--- config.mk ---
export PLATFORM = ihp-sg13g2
export DESIGN_NAME = modulator_pwm_gen
export DESIGN_NICKNAME = d
export VERILOG_FILES = /design/src/rtl/modulator_pwm_gen.sv
export SDC_FILE = /design/constraint.sdc
export NUM_CORES = 1
export LEC_CHECK = 0
export ABC_AREA = 1
export ABC_CLOCK_PERIOD_IN_PS = 1600
export BUFFER_PORTS_ARGS = -buffer_cell sg13g2_buf_2
export CORE_UTILIZATION = 58
export DETAILED_ROUTE_END_ITERATION = 10
export PLACE_DENSITY = 0.81
export SKIP_LAST_GASP = 1
export SLEW_MARGIN = 20
export SYNTH_ARGS = -nofsm -noshare
export SYNTH_HDL_FRONTEND = slang
export SYNTH_SLANG_ARGS = --single-unit
--- constraint.sdc ---
create_clock -name clk -period 1.6 [get_ports clk]
set_clock_uncertainty 0.1 [all_clocks]
set_input_delay 0.24 -clock clk [delete_from_list [all_inputs] [get_ports clk]]
set_output_delay 0.24 -clock clk [all_outputs]
set_load 0.005 [all_outputs]
--- src/rtl/modulator_pwm_gen.sv ---
// rtl/modulator_pwm_gen.sv - sample-FIFO driven PWM modulator with nsync/bclk/symb_clk framing strobes
// Optional complementary output pwm_n with dead-time: define COMPL_OUT_EN.
module modulator_pwm_gen #(
  parameter int DATA_WIDTH       = 8,
  parameter int CLKS_PER_STEP    = 10,
  parameter int STEPS_PER_SAMPLE = 255,
  parameter int DEAD_CLKS        = 2
) (
  input  logic                  clk,
  input  logic                  rst,
  input  logic                  enable,
  input  logic                  center_mode,
  input  logic                  underrun_hold,
  input  logic [DATA_WIDTH-1:0] sample,
  input  logic                  empty,
  output logic                  read,
  output logic                  pwm,
`ifdef COMPL_OUT_EN
  output logic                  pwm_n,
`endif
  output logic                  nsync,
  output logic                  bclk,
  output logic                  symb_clk,
  output logic                  underrun
);
  localparam int S  = STEPS_PER_SAMPLE;
  localparam int CW = $clog2(S + 1);
  localparam int PW = (CLKS_PER_STEP > 1) ? $clog2(CLKS_PER_STEP) : 1;
  localparam int MW = (DATA_WIDTH > CW) ? DATA_WIDTH : CW;
  localparam logic [CW-1:0] S_C    = CW'(S);
  localparam logic [CW-1:0] LAST_S = CW'(S - 1);
  localparam logic [CW-1:0] HALF_S = CW'(S / 2);
  localparam logic [PW-1:0] LAST_P = PW'(CLKS_PER_STEP - 1);

  typedef enum logic [1:0] {IDLE, FETCH, RUN} state_t;

  state_t                state, nxt_state;
  logic [PW-1:0]         presc, nxt_presc, adv_presc;
  logic [CW-1:0]         step, nxt_step, adv_step;
  logic [DATA_WIDTH-1:0] duty;
  logic                  mode_c, warm;
  logic                  tick, counting, period_end, fetch_go, nxt_counting, period_start;
  logic [MW-1:0]         duty_x;
  logic [CW-1:0]         dc, lo;
  logic                  raw, pwm_nxt;

  // warm marks a FETCH that overlaps the first clk of a running period; the
  // FETCH after IDLE holds the counters so RUN starts cleanly at step 0.
  always_comb begin
    tick       = (presc == LAST_P);
    adv_presc  = tick ? '0 : presc + 1'b1;
    adv_step   = !tick ? step : ((step == LAST_S) ? '0 : step + 1'b1);
    counting   = (state == RUN) || ((state == FETCH) && warm);
    period_end = (state == RUN) && tick && (step == LAST_S);
    nxt_state  = state;
    nxt_presc  = '0;
    nxt_step   = '0;
    fetch_go   = 1'b0;
    if (!enable) begin
      nxt_state = IDLE;
    end else begin
      if (counting) begin
        nxt_presc = adv_presc;
        nxt_step  = adv_step;
      end
      case (state)
        IDLE: begin
          nxt_state = FETCH;
          fetch_go  = 1'b1;
        end
        FETCH: nxt_state = RUN;
        RUN: begin
          if (period_end) begin
            nxt_state = FETCH;
            fetch_go  = 1'b1;
          end
        end
        default: nxt_state = IDLE;
      endcase
    end
    nxt_counting = enable && ((nxt_state == RUN) || period_end);
    period_start = enable && (((state == FETCH) && !warm) || period_end);
    duty_x  = MW'(duty);
    dc      = (duty_x > MW'(S)) ? S_C : CW'(duty_x);
    lo      = (S_C - dc) >> 1;
    raw     = mode_c ? ((step >= lo) && (step < lo + dc)) : (step < dc);
    pwm_nxt = enable && counting && raw;
  end

  always_ff @(posedge clk or negedge rst) begin
    if (!rst) begin
      state    <= IDLE;
      presc    <= '0;
      step     <= '0;
      duty     <= '0;
      mode_c   <= 1'b0;
      warm     <= 1'b0;
      read     <= 1'b0;
      underrun <= 1'b0;
      nsync    <= 1'b1;
      bclk     <= 1'b0;
      symb_clk <= 1'b0;
    end else begin
      state    <= nxt_state;
      presc    <= nxt_presc;
      step     <= nxt_step;
      read     <= 1'b0;
      underrun <= 1'b0;
      if (fetch_go) begin
        read     <= !empty;
        underrun <= empty;
        if (!empty)
          duty <= sample;
        else if (!underrun_hold)
          duty <= '0;
        mode_c <= center_mode;
        warm   <= (state == RUN);
      end
      nsync    <= !period_start;
      bclk     <= enable && (bclk ^ (counting && tick));
      symb_clk <= nxt_counting && (nxt_step < HALF_S);
    end
  end

`ifdef COMPL_OUT_EN
  localparam int DW = $clog2(DEAD_CLKS + 2);
  localparam logic [DW-1:0] DEAD_SAT = DW'(DEAD_CLKS + 1);

  logic          raw_q;
  logic [DW-1:0] run_len, nxt_len;

  // run_len counts clks the raw level has held, including this one; an output
  // may only assert once the level has been stable for DEAD_CLKS earlier clks.
  always_comb begin
    nxt_len = (pwm_nxt != raw_q) ? DW'(1) :
              ((run_len == DEAD_SAT) ? run_len : run_len + 1'b1);
  end

  always_ff @(posedge clk or negedge rst) begin
    if (!rst) begin
      raw_q   <= 1'b0;
      run_len <= '0;
      pwm     <= 1'b0;
      pwm_n   <= 1'b0;
    end else begin
      raw_q   <= pwm_nxt;
      run_len <= (nxt_state == IDLE) ? '0 : nxt_len;
      pwm     <= pwm_nxt && (nxt_len == DEAD_SAT);
      pwm_n   <= (nxt_state != IDLE) && !pwm_nxt && (nxt_len == DEAD_SAT);
    end
  end
`else
  always_ff @(posedge clk or negedge rst) begin
    if (!rst)
      pwm <= 1'b0;
    else
      pwm <= pwm_nxt;
  end
`endif

endmodule

# After elaboration in Yosys (flattened, before gate mapping)
# Index checks and enable logic that the tools add are counted.
[totals]
reg_bits = 30
latchBits = 0
mem_bits_rw = 0
mem_bits_ro = 0
inputBits = 14
out_inout_bits = 6
elab_cells = 65
memories = 0
[op_classes]
add_sub_neg = 4
mul = 0
div = 0
magnitude_cmp = 4
eq_ne = 6
n_shift = 0
mux = 18
bitwise_logic = 1
n_reduce_logical = 20
[op_table]
columns = ["op", "n"]
rows = [
  ["$mux W8", 6],
  ["$lt A8 B8 Y1", 2],
  ["$logic_and A1 B1 Y1", 12],
  ["$mux W4", 3],
  ["$add A7 B8 Y8", 1],
  ["$add A8 B1 Y8 const B", 1],
  ["$eq A8 B8 Y1 const B", 1],
  ["$ge A8 B7 Y1", 1],
  ["$lt A8 B7 Y1 const B", 1],
  ["$sub A8 B8 Y8 const A", 1],
  ["$pmux W2 S3", 1],
  ["$mux W1", 5],
  ["$add A4 B1 Y4 const B", 1],
  ["$eq A2 B2 Y1 const B", 2],
  ["$eq A4 B4 Y1 const B", 1],
  ["$mux W2", 2],
  ["$logic_not A1 Y1", 3],
  ["$logic_or A1 B1 Y1", 3],
  ["$eq A2 B1 Y1 const B", 1],
  ["$logic_not A2 Y1", 1],
  ["$ne A2 B2 Y1 const B", 1],
  ["$pmux W1 S2", 1],
  ["$reduce_and A2 Y1", 1],
  ["$xor A1 B1 Y1", 1],
]

# Depth between registers and ports, before layout
# Gate-level depths: netlist of the first run.
[logic_depth]
word_depth = 10
ltp_mapped = 12
mapped_depth_nobuf = 12

# Worst setup path after synthesis of the first run
# Ideal clock, no wire load.
[synth_path]
kind = "reg2reg"
start = "register presc[3]"
end = "register duty[1] (netlist: dc[1])"
setup_time_ps = 121
arrival_time_ps = 1006
required_ps = 1379
setup_slack_ps = 373
path_stages_with_launch = 11
period_less_slack_ps = 1227
path_cell_list = "dfrbpq_1 nor2b_1 nor2b_2 nand3_1 nand2_1 nand3_1 buf_4 a21o_1 buf_2 nand2_1 o21ai_1"
[synth_via]
elab_chain_cells = 7
[synth_lines]
columns = ["item", "line", "text"]
rows = [
  ["from (decl)", "38", "logic [PW-1:0] presc, nxt_presc, adv_presc;"],
  ["from (signal assigned)", "105", "presc <= nxt_presc;"],
  ["$eq A4 B4 Y1", "50", "tick = (presc == LAST_P);"],
  ["$logic_and A1 B1 Y1 (2 in a row)", "54", "period_end = (state == RUN) && tick && (step == LAST_S);"],
  ["$mux W1", "73", "if (period_end) begin"],
  ["$pmux W1 S2", "66", "case (state)"],
  ["$mux W1", "59", "if (!enable) begin"],
  ["$reduce_and A2 Y1 (no line)", "-", ""],
  ["to (signal assigned)", "113", "duty <= sample;"],
  ["to (decl)", "40", "logic [DATA_WIDTH-1:0] duty;"],
]
# Every way passes these cells.
# A chain may end at the register's enable or synchronous reset.

# Final worst setup path of the first run
[layout_path]
start = "register state[0]"
end = "register symb_clk"
[layout_via]
word_cells_on_any_way = 17
cone_classes = "order compare: 1; eq/ne: 3; mux: 5; reduce/logical: 8"
[layout_lines]
columns = ["item", "line", "text"]
rows = [
  ["from (decl)", "37", "state_t state, nxt_state;"],
  ["from (signal assigned)", "104", "state <= nxt_state;"],
  ["$eq A2 B1 Y1", "53", "counting = (state == RUN) || ((state == FETCH) && warm);"],
  ["$logic_and A1 B1 Y1", "53", ""],
  ["$logic_or A1 B1 Y1 (*)", "53", ""],
  ["$mux W8 (*)", "62", "if (counting) begin"],
  ["$mux W8 (*)", "59", ""],
  ["net nxt_step[2]", "39", "logic [CW-1:0] step, nxt_step, adv_step;"],
  ["$lt A8 B7 Y1 (*)", "121", "symb_clk <= nxt_counting && (nxt_step < HALF_S);"],
  ["$logic_and A1 B1 Y1 (*)", "121", ""],
  ["to (signal assigned)", "121", ""],
  ["to (decl)", "23", "output logic symb_clk,"],
]
# The timed path passes the listed nets; every way through them passes the cells marked *.

==> run_results.csv, run 1 <==
group,metric,value,unit
status,status,"finished clean",
finish,area_growth,10.9,%
clock_network,h-tree-depth,3,
worst_setup_path,start_kind,"flop",
clock_network,cts_inserted_buffers,9,
sta,hold_viol,0,
yosys,ys_types,25,
global_routing,grt_use_total,0.0633,
finish,drive_gt1_frac,0.161,
worst_setup_path,crit_path_end,"symb_clk",
worst_setup_path,arrival,1.38,ns
finish,antenna_cells,0,
yosys,synth_area,3200,sq um
sta,final.setup.tns,0,ns
clock_network,cts-root-buf,"buf_4",
sta,worstMarginPinSlew,0.251,ns
yosys,synth_top_area_share,0.459,
routing,antenna_left,0,
placed_design,dp_hpwl,4030,um
worst_setup_path,r2r-start,"state[0]",
min_path,hold_depth,2,
clock_network,insertion_delay,0.21,ns
sta,rsz0062_at_grt,"no",
die,die_y,109,um
finish,fin_nets,288,
yosys,synth_cells,237,
clock_network,clock_sinks,30,
sta,drv_fanout,0,
routing,drc,0,
global_routing,grt_overflow_total,0,
worst_setup_path,path_class,"flop to flop",
power,ir_drop,0.00552,V
die,core_area,5310,sq um
routing,first_pass_iters,4,
sta,fmax,0.719,GHz
worst_setup_path,crit_fanout,7,
routing,routed_wl,5020,um
yosys,yosysSeqAreaShare,0.459,
worst_setup_path,ff2ff_path_depth,11,
placed_design,portBuffers,19,
yosys,synth_compound_area_frac,0.119,
yosys,synth_top_area_cell,"dfrbpq_1",
routing,avgViaCountPerCell,5.59,
die,ioPinCount,20,
sta,maxSlewViolCount,0,
yosys,synth_nets,251,
sta,min_period,1.39,ns
min_path,hp-class,"primary input to flop",
routing,wl_per_cell,18.3,um
clock_network,cts_setup_buffers,0,
yosys,synth-seq-cells,30,
yosys,yosysWarnings,1,
die,fp.dieW,109,um
yosys,yosys.area_share.simple,0.297,
worst_setup_path,r2r-end,"symb_clk",
yosys,synthMuxAreaShare,0.00567,
sta,setup_viol,0,
power,p_leak,125,nW
placed_design,gp_congestion,0.478,
worst_setup_path,crit_required,1.59,ns
sta,slew_headroom,0.900,
clock_network,clkTransAtPathRegs,0.04,ns
global_routing,grt_max_degree,9,
die,start_util,0.603,
die,row_count,19,
sta,whs,0.0759,ns
global_routing,grt_pass1_vias,1598,
yosys,synth-main-ff-cell,"dfrbpq_1",
yosys,synth_xor_area_frac,0.0363,
routing,drt_iter0_markers,110,
yosys,avgSynthCellArea,13.5,sq um
global_routing,antenna_found_initial,0,
finish,fillers,275,
yosys,synthTopCellsByArea,"dfrbpq_1, nand2_1, nor2_1, inv_1, o21ai_1",
power,powerDensity,502,nW/um^2
flow_run,drv_cap,0,
global_routing,grt_pass1_wl,8570,um
routing,vias,1531,
clock_network,cts_resized,0,
worst_setup_path,critPathCaptureType,"flop",
clock_network,hold_buffers,0,
yosys,synth_comb_area_leader,"simple AND/OR/NAND/NOR gates",
die,dieArea,11900,sq um
clock_network,cts_buffer_depth,2,
clock_network,cts_tree,"built",
die,tap-cell-count,0,
worst_setup_path,r2r_slack,0.21,ns
worst_setup_path,cp-startpoint,"state[0]",
sta,period_share,0.869,
[cell usage in the layout (no fill, tap or decap), types with 3 or more instances in the layout]
cell type,n
nor3_1,7
nor2b_1,4
o21ai_1,19
a21oi_1,12
dfrbpq_1,30
nor2_2,7
nand2_1,50
buf_1,10
nor2_1,26
buf_2,19
nand3_1,13
xnor2_1,8
a22oi_1,8
buf_4,9
inv_2,3
inv_1,36
[sequential cells by signal, summed over array words and instances, names as in the netlist]
| register | count |
|---|---|
| state | 2 |
| step | 8 |
| mode_c | 1 |
| presc | 4 |
| warm | 1 |
| symb_clk | 1 |
| pwm | 1 |
| dc | 8 |
| underrun | 1 |
| bclk | 1 |
| read | 1 |
| nsync | 1 |
[worst min-delay path by stage]
stage | from | end
final | empty | read
after global routing | empty | read
after CTS | empty | read
after detailed placement | presc[0] | presc[0]
after global placement | warm | warm
after floorplan | presc[0] | presc[0]
[cells in the mapped netlist (2+ instances only)]
cell / n
nand2_1: 50
inv_1: 34
dfrbpq_1: 30
nor2_1: 26
o21ai_1: 19
nand3_1: 13
a21oi_1: 12
a22oi_1: 8
xnor2_1: 8
nor2_2: 7
nor3_1: 7
nor2b_1: 4
inv_2: 3
buf_4: 2
inv_4: 2
nand2_2: 2
nand2b_1: 2
[power breakdown]
group | internal (mW) | total, mW | switching [mW]
clock network | 0.209 | 0.370 | 0.162
registers | 1.10 | 1.15 | 0.0456
logic | 0.108 | 0.263 | 0.155
total | 1.42 | 1.78 | 0.363
[layout make-up]
type                    instances  area (sq um)  share of cell area
clock buffers                   9           131              0.0368
clock inverters                 2          10.9             0.00307
inverters                      39           229              0.0644
multi-input cells             165          1470               0.413
flip-flops and latches         30          1470               0.414
repair buffers                 29           245              0.0690
[metrics by stage]
step                total power [mW]  cells  setup WS, ns  utilization  cell area [sq um]
floorplan                       1.34    237         0.373            -               3200
global route                    1.87    274        0.0836        0.669               3550
CTS                             1.79    274         0.211        0.669               3550
detailed placement              1.42    263         0.221        0.642               3410
global placement                1.42    263         0.224        0.642               3410
finish                          1.78    274         0.209        0.669               3550
[layer usage]
metal   routed length [um]  vias up  global-route usage  part of all wire
Metal4                 183        2                   0             0.036
Metal3                2360       33               0.106              0.47
Metal1                   -      854                   -                 -
Metal2                2440      642               0.153              0.49
Metal5                  35        -                   0            0.0070
[kinds of logic after synthesis]
kind of cell	count (synthesis)
compound gates	40
xor+xnor	8
buf+inv	42
flops	30
mux	1
simple gates	116
[worst max-delay path, stage by stage, from the launching register on]
cell	delay, ns
dfrbpq_1	0.21
inv_4	0.03
nor2_2	0.07
inv_2	0.04
o21ai_1	0.18
nand2_2	0.15
nor2_2	0.13
inv_4	0.07
nor3_2	0.07
nand3_1	0.08
nor2_1	0.06
a21oi_1	0.06
Note: power is estimated with default switching activity, not from simulation.
==> run 2: changes to the inputs <==
Settings changed: ABC_CLOCK_PERIOD_IN_PS 1600 to 1350, SLEW_MARGIN 20 to 10.
Clock period 1.6 ns to 1.35 ns, I/O delays scaled along.
==> run_results.csv, run 2 (synthesis results as in run 1) <==
group,metric,value,unit
status,status,"finished, violations left",
status,violations,"setup timing",
sta,setup_viol,1,
global_routing,grt_max_degree,9,
worst_setup_path,critPathMaxStageDelay,0.20,ns
placed_design,postPlaceCellArea,3520,sq um
sta,rsz0062_at_grt,"yes",
power,powerDensity,576,nW/um^2
routing,drt_iter0_markers,78,
clock_network,hold_buffers,0,
flow_run,drv_cap,0,
routing,dr_wl_metal3,2580,um
routing,vias,1664,
finish,post-route-util,0.719,
global_routing,antenna_found_initial,0,
die,start_util,0.603,
worst_setup_path,slowest_stage,"dfrbpq_2",
min_path,hp-class,"primary input to flop",
finish,fillers,253,
global_routing,grt_use_total,0.0688,
sta,maxSlewViolCount,0,
worst_setup_path,critPathCaptureType,"flop",
global_routing,grt_pass1_vias,1548,
sta,slew_headroom,0.914,
clock_network,cts_buffer_depth,2,
finish,design_area,3820,sq um
sta,worstMarginPinSlew,0.216,ns
finish,drive_gt1_frac,0.207,
routing,wl_per_cell,20.0,um
worst_setup_path,critPathTopFamily,"simple AND/OR/NAND/NOR gates",
die,tap-cell-count,0,
die,core_area,5310,sq um
global_routing,grt_pass1_wl,9030,um
sta,min_period,1.38,ns
routing,antenna_left,0,
routing,first_pass_iters,4,
sta,hold_viol,0,
power,p_total,2.20,mW
routing,wirelength_metal2,3100,um
clock_network,clock_sinks,30,
finish,area_growth,19.2,%
placed_design,gp_congestion,0.490,
die,dieArea,11900,sq um
die,row_count,19,
die,die_y,109,um
placed_design,place_inst,278,
global_routing,grt_overflow_total,0,
sta,fmax,0.726,GHz
clock_network,h-tree-depth,3,
worst_setup_path,crit_required,1.34,ns
worst_setup_path,path_class,"flop to flop",
clock_network,clkTransAtPathRegs,0.04,ns
sta,whs,0.0317,ns
finish,ff_latch_area,1470,sq um
finish,final_common_cell,"nand2_1",
clock_network,insertion_delay,0.22,ns
routing,avgViaCountPerCell,5.55,
sta,period_share,1.02,
routing,drc,0,
placed_design,dp_hpwl,4470,um
die,ioPinCount,20,
placed_design,portBuffers,19,
power,ir_drop,0.00853,V
worst_setup_path,cp_num_buf_inv,3,
worst_setup_path,cp_cell_sequence,"inv_4 > nor2_2 > inv_2 > o21ai_1 > nand2_2 > nor2_2 > inv_4 > nor3_2 > nand3_1 > nor2_1 > a21oi_1",
power,p_leak,113,nW
finish,fin_nets,314,
clock_network,cts_tree,"built",
finish,multiInputGateArea,1500,sq um
sta,drv_fanout,0,
finish,fin_cells,300,
finish,antenna_cells,0,
routing,routed_wl,6000,um
worst_setup_path,arrival,1.37,ns
sta,post-route-worst-setup-slack,-0.0277,ns
finish,layout_common_cells,"nand2_1, inv_1, dfrbpq_1, buf_1",
routing,highest_layer,"Metal5",
die,fp.dieW,109,um
worst_setup_path,crit_fanout,7,
worst_setup_path,start_kind,"flop",
clock_network,cts-root-buf,"buf_4",
clock_network,cts_inserted_buffers,9,
routing,wl_metal4,294,um
## run 2: area by class of cell
| class | count | share of cell area |
|---|---|---|
| clock inverters | 2 | 0.00285 |
| inverters | 39 | 0.0604 |
| repair buffers | 55 | 0.124 |
| clock buffers | 9 | 0.0342 |
| multi-input cells | 165 | 0.392 |
| flip-flops and latches | 30 | 0.386 |
## run 2: timing repair
action / in CTS / in global routing
endpoints found under the setup margin: 1 / 13
pin swaps: 1 / 13
setup buffers: 2 / 9
resized for setup: 2 / 18
## run 2: path summary, 6_finish.rpt
kind / startpoint / cells after the start / slack [ns] / end
worst max register to register: state[0] / 11 / -0.03 / symb_clk
max in group asynchronous: rst / 2 / 0.77 / underrun
min in group asynchronous: rst / 1 / 0.10 / presc[1]
worst max-delay path: state[0] / 11 / -0.03 / symb_clk
worst min-delay path: empty / 2 / 0.03 / read
worst min register to register: presc[0] / 1 / 0.20 / presc[0]
## run 2: worst reg2reg max path, delay by kind of cell (launching register included)
| kind | cells | stage delay, ns |
|---|---|---|
| DFF | 1 | 0.20 |
| and+or+nand+nor | 6 | 0.58 |
| AOI/OAI and AO/OA | 2 | 0.22 |
| buffers and inverters | 3 | 0.14 |
## run 2: report_power, final
part / total [mW] / switching, mW / internal (mW)
Clock: 0.452 / 0.204 / 0.247
Sequential: 1.35 / 0.0390 / 1.31
Combinational: 0.399 / 0.228 / 0.171
Total: 2.20 / 0.471 / 1.73
## run 2: per-layer routing
metal,vias to the layer above,track usage
Metal5,-,0
Metal4,2,0
Metal3,52,0.109
Metal2,701,0.175
Metal1,909,-
## run 2: metrics by stage
step / setup TNS, ns / setup slack, ns
final: -0.0277 / -0.0277
after global routing: -0.683 / -0.102
after CTS: 0 / 0.00604
after detailed placement: -0.0264 / -0.0264
after global placement: 0 / 0.0378
after floorplan: 0 / 0.123
==> run 3: changes to the inputs <==
Settings changed: PLACE_DENSITY 0.81 to default, PLACE_DENSITY_LB_ADDON from default to 0.3.
==> run_results.csv, run 3 (synthesis results as in run 1) <==
group,metric,value,unit
die,dieArea,11900,sq um
status,status,"finished clean",
sta,slew_headroom,0.910,
worst_setup_path,cp-startpoint,"presc[3]",
clock_network,h-tree-depth,3,
sta,fmax,0.776,GHz
worst_setup_path,path_class,"flop to flop",
die,fp.dieW,109,um
finish,fin_nets,310,
finish,antenna_cells,0,
die,start_util,0.603,
placed_design,gp_congestion,0.474,
sta,maxSlewViolCount,0,
global_routing,grt_overflow_total,0,
die,tap-cell-count,0,
sta,min_period,1.29,ns
clock_network,clkTransAtPathRegs,0.04,ns
sta,drv_fanout,0,
min_path,hold_depth,2,
routing,avgViaCountPerCell,5.57,
clock_network,cts-root-buf,"buf_4",
global_routing,antenna_found_initial,0,
placed_design,postPlaceCellArea,3510,sq um
clock_network,clock_sinks,30,
placed_design,portBuffers,19,
min_path,hp-class,"primary input to flop",
worst_setup_path,ff2ff_path_depth,10,
clock_network,cts_inserted_buffers,9,
sta,worstMarginPinSlew,0.225,ns
global_routing,grt_pass1_wl,8730,um
die,die_y,109,um
die,core_area,5310,sq um
routing,drt_iter0_markers,86,
clock_network,cts_buffer_depth,2,
sta,hold_viol,0,
worst_setup_path,critPathCaptureType,"flop",
placed_design,dp_hpwl,4300,um
worst_setup_path,crit_fanout,4,
power,p_leak,114,nW
min_path,min_from,"empty",
routing,drc,0,
die,row_count,19,
worst_setup_path,r2r-start,"presc[3]",
routing,first_pass_iters,4,
finish,final_common_cell,"nand2_1",
clock_network,cts_tree,"built",
clock_network,insertion_delay,0.22,ns
worst_setup_path,start_kind,"flop",
finish,post-route-util,0.706,
finish,layout_common_cells,"nand2_1, inv_1, dfrbpq_1, buf_1, nor2_1",
die,ioPinCount,20,
global_routing,grt_max_degree,9,
sta,setup_viol,0,
finish,area_growth,17.1,%
finish,drive_gt1_frac,0.193,
worst_setup_path,crit_required,1.35,ns
worst_setup_path,arrival,1.29,ns
global_routing,grt_use_total,0.0657,
clock_network,hold_buffers,0,
global_routing,grt_pass1_vias,1598,
routing,vias,1650,
routing,wl_per_cell,18.4,um
sta,rsz0062_at_grt,"yes",
finish,design_area,3750,sq um
routing,antenna_left,0,
sta,period_share,0.954,
flow_run,drv_cap,0,
routing,routed_wl,5460,um
power,ir_drop,0.00342,V
power,powerDensity,579,nW/um^2
-- run 3: layout make-up --
class,instances,area (sq um)
Clock buffer,9,131
Clock inverter,2,10.9
Fill cell,262,1560
Inverter,39,230
Multi-Input combinational cell,165,1490
Sequential cell,30,1470
Timing Repair Buffer,51,412
-- run 3: metal layers --
metal / global-route usage / vias up / wire length [um]
Metal3: 0.108 / 42 / 2440
Metal5: 0 / - / 0
Metal4: 0 / 2 / 187
Metal1: - / 902 / -
Metal2: 0.162 / 704 / 2830
-- run 3: report_power, final --
part / internal (mW) / switching, mW
Combinational: 0.155 / 0.220
Clock: 0.247 / 0.203
Sequential: 1.31 / 0.0391
Total: 1.71 / 0.462
-- run 3: what timing repair did --
item                                    4_1_cts  5_1_grt
resized for setup                             0       13
setup buffers                                 0        8
endpoints found under the setup margin        0       13
-- run 3: worst paths after layout --
kind	to	slack (ns)
setup / recovery	symb_clk	0.06
hold / removal	read	0.03
setup reg to reg	symb_clk	0.06
hold reg to reg	presc[0]	0.20
max in group asynchronous	step[7]	0.73
min in group asynchronous	symb_clk	0.12
-- run 3: critical path: stages, from the launching register on --
cell and delay, ns:
dfrbpq_1 0.19, nor2b_1 0.10, nor2b_2 0.14, nand2_2 0.08, nor2_2 0.09, nand2_2 0.07, nor2_1 0.09, nor2_1 0.05
nand3b_1 0.12, nor2_1 0.08, a21oi_1 0.06
-- run 3: per-stage QoR --
stage,hold WS (ns),instances,TNS (ns),power [mW],setup WS [ns]
2_1_floorplan,0.158,237,0,1.59,0.123
3_3_place_gp,0.184,277,0,1.70,0.0606
3_5_place_dp,0.187,277,0,1.71,0.0284
4_1_cts,0.0354,288,0,2.16,0.0188
5_1_grt,0.0157,296,-0.242,2.27,-0.0384
6_report,0.0341,296,0,2.17,0.0620
